### config.mk
export PLATFORM = asap7
export DESIGN_NAME = matrix_mac_param
export DESIGN_NICKNAME = d
export VERILOG_FILES = /design/src/rtl/matrix_mac_pkg.sv /design/src/rtl/mac_lane.sv /design/src/rtl/matrix_mac_param.sv
export SDC_FILE = /design/constraint.sdc
export NUM_CORES = 2
export LEC_CHECK = 0
export BUFFER_PORTS_ARGS = -buffer_cell BUFx2_ASAP7_75t_R
export CAP_MARGIN = 25
export CORE_ASPECT_RATIO = 1.5
export CORE_MARGIN = 1
export CORE_UTILIZATION = 50
export CORNER = BC
export DETAILED_ROUTE_END_ITERATION = 12
export PLACE_DENSITY = 0.7
export SYNTH_ARGS = -nofsm -noshare
export SYNTH_HDL_FRONTEND = slang
export SYNTH_HIERARCHICAL = 1
export SYNTH_MINIMUM_KEEP_SIZE = 0
export SYNTH_SLANG_ARGS = --single-unit
### constraint.sdc
# times in ps, capacitances in fF
create_clock -name clk -period 990 [get_ports clk]
set_input_delay 198 -clock clk [delete_from_list [all_inputs] [get_ports clk]]
set_output_delay 198 -clock clk [all_outputs]
set_load 5 [all_outputs]
### src/rtl/matrix_mac_pkg.sv
// Shared types and helpers for the parametrised matrix MAC engine.
// Holds the FSM state enum, packed-bus offset helper and AW range limits.
package matrix_mac_pkg;

  typedef enum logic [1:0] {
    IDLE,
    MAC,
    DONE
  } state_t;

  // Wide enough to express the limits of any practical AW.
  localparam int LIMW = 128;

  // Bit offset of row-major element (i,j) in an n x n bus of w-bit elements.
  function automatic int elem_off(input int i, input int j,
                                  input int n, input int w);
    return (i * n + j) * w;
  endfunction

  function automatic logic signed [LIMW-1:0] smax_lim(input int w);
    logic signed [LIMW-1:0] one;
    one = 1;
    return (one <<< (w - 1)) - one;
  endfunction

  function automatic logic signed [LIMW-1:0] smin_lim(input int w);
    logic signed [LIMW-1:0] one;
    one = 1;
    return -(one <<< (w - 1));
  endfunction

  function automatic logic signed [LIMW-1:0] umax_lim(input int w);
    logic signed [LIMW-1:0] one;
    one = 1;
    return (one <<< w) - one;
  endfunction

endpackage

### src/rtl/mac_lane.sv
// One accumulator lane: acc <= f(acc + a*b) with range check per step.
// Ports: a/b elements, mode_signed, seed/load, step; acc (next value), ovf.
module mac_lane
  import matrix_mac_pkg::*;
#(
  parameter int DW  = 8,
  parameter int AW  = 16,
  parameter int SAT = 0
) (
  input  logic          clk,
  input  logic          rst,
  input  logic [DW-1:0] a,
  input  logic [DW-1:0] b,
  input  logic          mode_signed,
  input  logic [AW-1:0] seed,
  input  logic          load,
  input  logic          step,
  output logic [AW-1:0] acc,
  output logic          ovf
);

  localparam int XW = AW + 1;
  localparam int PW = 2 * DW;

  localparam logic signed [LIMW-1:0] SMAX_W = smax_lim(AW);
  localparam logic signed [LIMW-1:0] SMIN_W = smin_lim(AW);
  localparam logic signed [LIMW-1:0] UMAX_W = umax_lim(AW);
  localparam logic signed [XW-1:0] SMAX = SMAX_W[XW-1:0];
  localparam logic signed [XW-1:0] SMIN = SMIN_W[XW-1:0];
  localparam logic [XW-1:0] UMAX = UMAX_W[XW-1:0];

  logic [AW-1:0] acc_q;
  logic signed [PW-1:0] prod_s;
  logic [PW-1:0] prod_u;
  logic [XW-1:0] prod_x;
  logic [XW-1:0] acc_x;
  logic [XW-1:0] sum;

  // Operands are widened to PW first so the multiply is full precision.
  assign prod_s = $signed({{DW{a[DW-1]}}, a}) * $signed({{DW{b[DW-1]}}, b});
  assign prod_u = {{DW{1'b0}}, a} * {{DW{1'b0}}, b};

  assign prod_x = mode_signed ? {{(XW-PW){prod_s[PW-1]}}, prod_s}
                              : {{(XW-PW){1'b0}}, prod_u};
  assign acc_x  = mode_signed ? {acc_q[AW-1], acc_q} : {1'b0, acc_q};
  assign sum    = acc_x + prod_x;

  // acc carries the post-step value so the top can capture it
  // on the same edge the lane commits its final term.
  always_comb begin
    acc = sum[AW-1:0];
    ovf = 1'b0;
    if (mode_signed) begin
      if ($signed(sum) > SMAX) begin
        ovf = 1'b1;
        if (SAT != 0) acc = SMAX[AW-1:0];
      end else if ($signed(sum) < SMIN) begin
        ovf = 1'b1;
        if (SAT != 0) acc = SMIN[AW-1:0];
      end
    end else if (sum > UMAX) begin
      ovf = 1'b1;
      if (SAT != 0) acc = UMAX[AW-1:0];
    end
  end

  always_ff @(posedge clk or posedge rst) begin
    if (rst) acc_q <= '0;
    else if (load) acc_q <= seed;
    else if (step) acc_q <= acc;
  end

endmodule

### src/rtl/matrix_mac_param.sv
// NxN matrix multiply-accumulate engine: C = A*B or C += A*B.
// Ports: start/busy/done handshake, a_flat/b_flat in, c_flat out, ovf.
module matrix_mac_param
  import matrix_mac_pkg::*;
#(
  parameter int N   = 3,
  parameter int DW  = 8,
  parameter int AW  = 16,
  parameter int SAT = 0
) (
  input  logic              clk,
  input  logic              rst,
  input  logic              start,
  input  logic              mode_signed,
  input  logic              acc_en,
  input  logic [N*N*DW-1:0] a_flat,
  input  logic [N*N*DW-1:0] b_flat,
  output logic [N*N*AW-1:0] c_flat,
  output logic              busy,
  output logic              done,
  output logic              ovf
);

  localparam int KW = $clog2(N);

  state_t state;
  logic [KW-1:0] k;
  logic [N*N*DW-1:0] a_q;
  logic [N*N*DW-1:0] b_q;
  logic sgn_q;
  logic load;
  logic step;
  logic [N*N*AW-1:0] c_nxt;
  logic [N*N-1:0] lane_ovf;

  assign load = (state == IDLE) && start;
  assign step = (state == MAC);

  for (genvar gi = 0; gi < N; gi++) begin : g_row
    for (genvar gj = 0; gj < N; gj++) begin : g_col
      localparam int CO = elem_off(gi, gj, N, AW);
      logic [DW-1:0] a_el;
      logic [DW-1:0] b_el;
      logic [AW-1:0] seed;

      assign a_el = a_q[elem_off(gi, int'(k), N, DW) +: DW];
      assign b_el = b_q[elem_off(int'(k), gj, N, DW) +: DW];
      assign seed = acc_en ? c_flat[CO +: AW] : '0;

      mac_lane #(
        .DW (DW),
        .AW (AW),
        .SAT(SAT)
      ) u_lane (
        .clk        (clk),
        .rst        (rst),
        .a          (a_el),
        .b          (b_el),
        .mode_signed(sgn_q),
        .seed       (seed),
        .load       (load),
        .step       (step),
        .acc        (c_nxt[CO +: AW]),
        .ovf        (lane_ovf[gi*N+gj])
      );
    end
  end

  always_ff @(posedge clk or posedge rst) begin
    if (rst) begin
      state  <= IDLE;
      k      <= '0;
      a_q    <= '0;
      b_q    <= '0;
      sgn_q  <= 1'b0;
      c_flat <= '0;
      busy   <= 1'b0;
      done   <= 1'b0;
      ovf    <= 1'b0;
    end else begin
      unique case (state)
        IDLE: begin
          if (start) begin
            a_q   <= a_flat;
            b_q   <= b_flat;
            sgn_q <= mode_signed;
            ovf   <= 1'b0;
            k     <= '0;
            busy  <= 1'b1;
            state <= MAC;
          end
        end
        MAC: begin
          ovf <= ovf | (|lane_ovf);
          k   <= k + KW'(1);
          if (k == KW'(N - 1)) begin
            c_flat <= c_nxt;
            busy   <= 1'b0;
            done   <= 1'b1;
            k      <= '0;
            state  <= DONE;
          end
        end
        DONE: begin
          done  <= 1'b0;
          state <= IDLE;
        end
        default: state <= IDLE;
      endcase
    end
  end

endmodule

==> metrics.txt <==
# TYPE chip_impl_metric gauge
chip_impl_metric{name="grt_first_pass_wirelength",unit="µm"} 35300
chip_impl_metric{name="achievable-frequency",unit="GHz"} 1.02
chip_impl_metric{name="setup_ws",unit="ps"} 8.81
chip_impl_metric{name="worst_setup_hold_path_clk_slew",unit="ps"} 15
chip_impl_metric{name="final_hpwl_from_detailed_placement",unit="µm"} 18200
chip_impl_metric{name="synth.ff_latch_count",unit=""} 440
chip_impl_info{name="synth_top_flop_cell",value="DFFASRHQNx1_ASAP7_75t_R"} 1
chip_impl_info{name="cts_root_buf",value="BUFx16f_ASAP7_75t_R"} 1
chip_impl_info{name="critPathSlowestCell",value="FAx1_ASAP7_75t_R"} 1
chip_impl_metric{name="yosysSeqAreaShare",unit="%"} 16.9
chip_impl_metric{name="cts_setup_buffers",unit=""} 0
chip_impl_metric{name="routedWlPerCell",unit="µm"} 2.59
chip_impl_info{name="cp_common_cell",value="MAJx2_ASAP7_75t_R"} 1
chip_impl_metric{name="path_buf_inv",unit=""} 3
chip_impl_info{name="setup.worst_path.class",value="reg2reg"} 1
chip_impl_metric{name="detail_route.drc_violations",unit=""} 0
chip_impl_metric{name="num_antenna_cells",unit=""} 0
chip_impl_metric{name="critPathMaxFanout",unit=""} 93
chip_impl_metric{name="place.gp.congestion",unit=""} 0.600
chip_impl_metric{name="drt_iter0_drc",unit=""} 1433
chip_impl_metric{name="holdWs",unit="ps"} 40.0
chip_impl_metric{name="post-route-util",unit="%"} 52.7
chip_impl_metric{name="cts-root-to-sink-buffers",unit=""} 3
chip_impl_info{name="setup_repair_after_global_routing_missed_its_margin",value="no"} 1
chip_impl_metric{name="final-hold-violation-count",unit=""} 0
chip_impl_metric{name="core_region_area",unit="µm²"} 1950
chip_impl_metric{name="post_cts_resized",unit=""} 0
chip_impl_metric{name="max_capacitance_violation_count",unit=""} 0
chip_impl_metric{name="die_h",unit="µm"} 56.3
chip_impl_info{name="startpoint_type",value="register"} 1
chip_impl_metric{name="timing.max_slew.rel_slack",unit="%"} 15.8
chip_impl_metric{name="postSynth.asyncResetShare",unit="%"} 100
chip_impl_metric{name="required",unit="ps"} 1057
chip_impl_metric{name="grt.total_usage",unit="%"} 12.6
chip_impl_metric{name="clock-skew-final",unit="ps"} 12.8
chip_impl_metric{name="via_per_inst",unit=""} 7.84
chip_impl_metric{name="floorplan.rows",unit=""} 200
chip_impl_metric{name="finalCritPeriodShare",unit="%"} 99.1
chip_impl_metric{name="synthDistinctLibCells",unit=""} 49
chip_impl_metric{name="share_of_cells_above_drive_strength_1",unit="%"} 46.2
chip_impl_info{name="status",value="finished, final reports clean"} 1
chip_impl_metric{name="worst_pin_slew",unit="ps"} 269
chip_impl_metric{name="grt-ovfl-total",unit=""} 0
chip_impl_info{name="tritoncts",value="done"} 1
chip_impl_metric{name="report.final.slew_viol_count",unit=""} 0
chip_impl_metric{name="vias_post_dr",unit=""} 69600
chip_impl_metric{name="io-pin-count",unit=""} 296
chip_impl_info{name="critical_path.endpoint_type",value="register"} 1
chip_impl_metric{name="drt-total-wl",unit="µm"} 23000
chip_impl_metric{name="final.setup.tns",unit="ps"} 0
chip_impl_metric{name="layout_min_cycle_time",unit="ps"} 981
chip_impl_metric{name="post_synthesis_cells",unit=""} 7947
chip_impl_metric{name="insertion_delay",unit="ps"} 74
chip_impl_metric{name="cts_num_sinks",unit=""} 440
chip_impl_metric{name="ctsHtreeMaxLevel",unit=""} 1
chip_impl_metric{name="cts_buffers",unit=""} 24
chip_impl_info{name="layout.cells.most_common",value="INVx1_ASAP7_75t_R"} 1
chip_impl_metric{name="avgSynthCellArea",unit="µm²"} 0.124
chip_impl_metric{name="flow.area_growth_from_synthesis",unit="%"} 4.57
chip_impl_metric{name="portBuffers",unit=""} 295
chip_impl_metric{name="hold_buf_cts",unit=""} 0
chip_impl_metric{name="final_net_count",unit=""} 9040
chip_impl_metric{name="critical-path-max-stage-delay",unit="ps"} 79
chip_impl_metric{name="grt_start_max_net_pins",unit=""} 123
chip_impl_info{name="timing.hold.worst.class",value="reg2reg"} 1
chip_impl_metric{name="antenna_violating_nets_post_route",unit=""} 0
chip_impl_metric{name="arrival",unit="ps"} 1048
chip_impl_metric{name="yosysWarningCount",unit=""} 41
chip_impl_metric{name="finalSetupViolCount",unit=""} 0
chip_impl_metric{name="synth.cell_area",unit="µm²"} 984
chip_impl_metric{name="floorplan.die_area",unit="µm²"} 2150
chip_impl_metric{name="fillCellCount",unit=""} 10200
chip_impl_metric{name="number_of_global_route_vias_before_repair",unit=""} 65200
chip_impl_metric{name="initial_utilization",unit="%"} 50.4
chip_impl_info{name="critical-path-top-delay-family",value="adder cells"} 1
chip_impl_metric{name="drt_first_pass_iters",unit=""} 4
chip_impl_metric{name="dieWidth",unit="µm"} 38.2
chip_impl_info{name="mostFrequentLayoutCells",value="1,033 x INVx1_ASAP7_75t_R, 929 x AND2x2_ASAP7_75t_R, 849 x XNOR2x2_ASAP7_75t_R, 522 x FAx1_ASAP7_75t_R, 496 x NAND2x1_ASAP7_75t_R"} 1
chip_impl_metric{name="dp_worst_setup_slack",unit="ps"} 71.8
[final timing paths]
check | from | end | slack, ps | cells after the start
max in group asynchronous | rst | b_q[42]$_DFFE_PP0P_ | 623 | 4
worst max register to register | k[0]$_DFFE_PP0P_ | ovf$_DFFE_PP0P_ | 9 | 29
worst max-delay path | k[0]$_DFFE_PP0P_ | ovf$_DFFE_PP0P_ | 9 | 29
worst min register to register | busy$_DFFE_PP0P_ | busy$_DFFE_PP0P_ | 40 | 1
worst min-delay path | busy$_DFFE_PP0P_ | busy$_DFFE_PP0P_ | 40 | 1
min in group asynchronous | rst | g_row[2].g_col[1].u_lane/acc_q[5]$_DFFE_PP0P_ | 180 | 2
[registers in the layout, indices dropped and copies added (netlist names)]
name                      count
a_q                          72
done                          1
ovf                           1
g_row.g_col.u_lane/acc_q    144
b_q                          72
c_flat                      144
sgn_q                         1
state                         2
busy                          1
k                             2
[logic make-up after synthesis]
logic type	after synthesis	synth area share [%]
AND/OR/NAND/NOR	2497	23.1
AO/OA/AOI/OAI	1420	16.3
XOR/XNOR	1135	18.6
flip-flops	440	16.9
adder cells (fa/ha/maj)	960	16.7
other	10	0.0444
buffers and inverters	1485	8.32
[cell type report]
class	instances	area, µm²	area share (%)
Tie cell	440	19.2	1.87
Sequential cell	440	167	16.2
Tap cell	501	14.6	1.42
Inverter	1039	45.6	4.43
Multi-Input combinational cell	6012	735	71.4
Timing Repair Buffer	412	33.7	3.27
Clock buffer	34	12.1	1.17
Clock inverter	9	1.84	0.178
[layer usage]
layer	GRT usage [%]	up-vias	wire, µm
M1	-	25200	-
M2	26.9	40300	7680
M3	29.0	3911	12600
M4	3.05	205	2390
M5	1.34	4	361
M6	0	0	20
M7	0	-	0
[Yosys cell counts (all sizes together) (41+ instances only)]
cell type	count	area share, %
AND2	949	8.5
AND3	208	1.9
AND4	53	0.55
AO21	351	3.1
AO221	41	0.61
AOI21	60	0.71
BUF	446	3.7
DFFASRHQN	440	17
FA	522	11
INV	1039	4.6
MAJ	438	5.8
NAND2	496	4.4
NOR2	242	2.2
OA21	457	4.7
OA211	204	2.4
OAI21	107	1.3
OR2	150	1.3
OR3	161	1.4
OR4	52	0.54
OR5	157	1.9
XNOR2	888	15
XOR2	247	4.0
[per-stage QoR]
| stage | instance area [µm²] | std cells |
|---|---|---|
| 2_1_floorplan | 1000 | 8377 |
| 3_5_place_dp | 1020 | 8844 |
| 4_1_cts | 1030 | 8887 |
| 6_report | 1030 | 8887 |
| 5_1_grt | 1030 | 8887 |
| 3_3_place_gp | 1020 | 8844 |
Power is left out: the tool's default activity adds up to more than one toggle a clock period on the data nets, which glitch-free logic cannot reach.
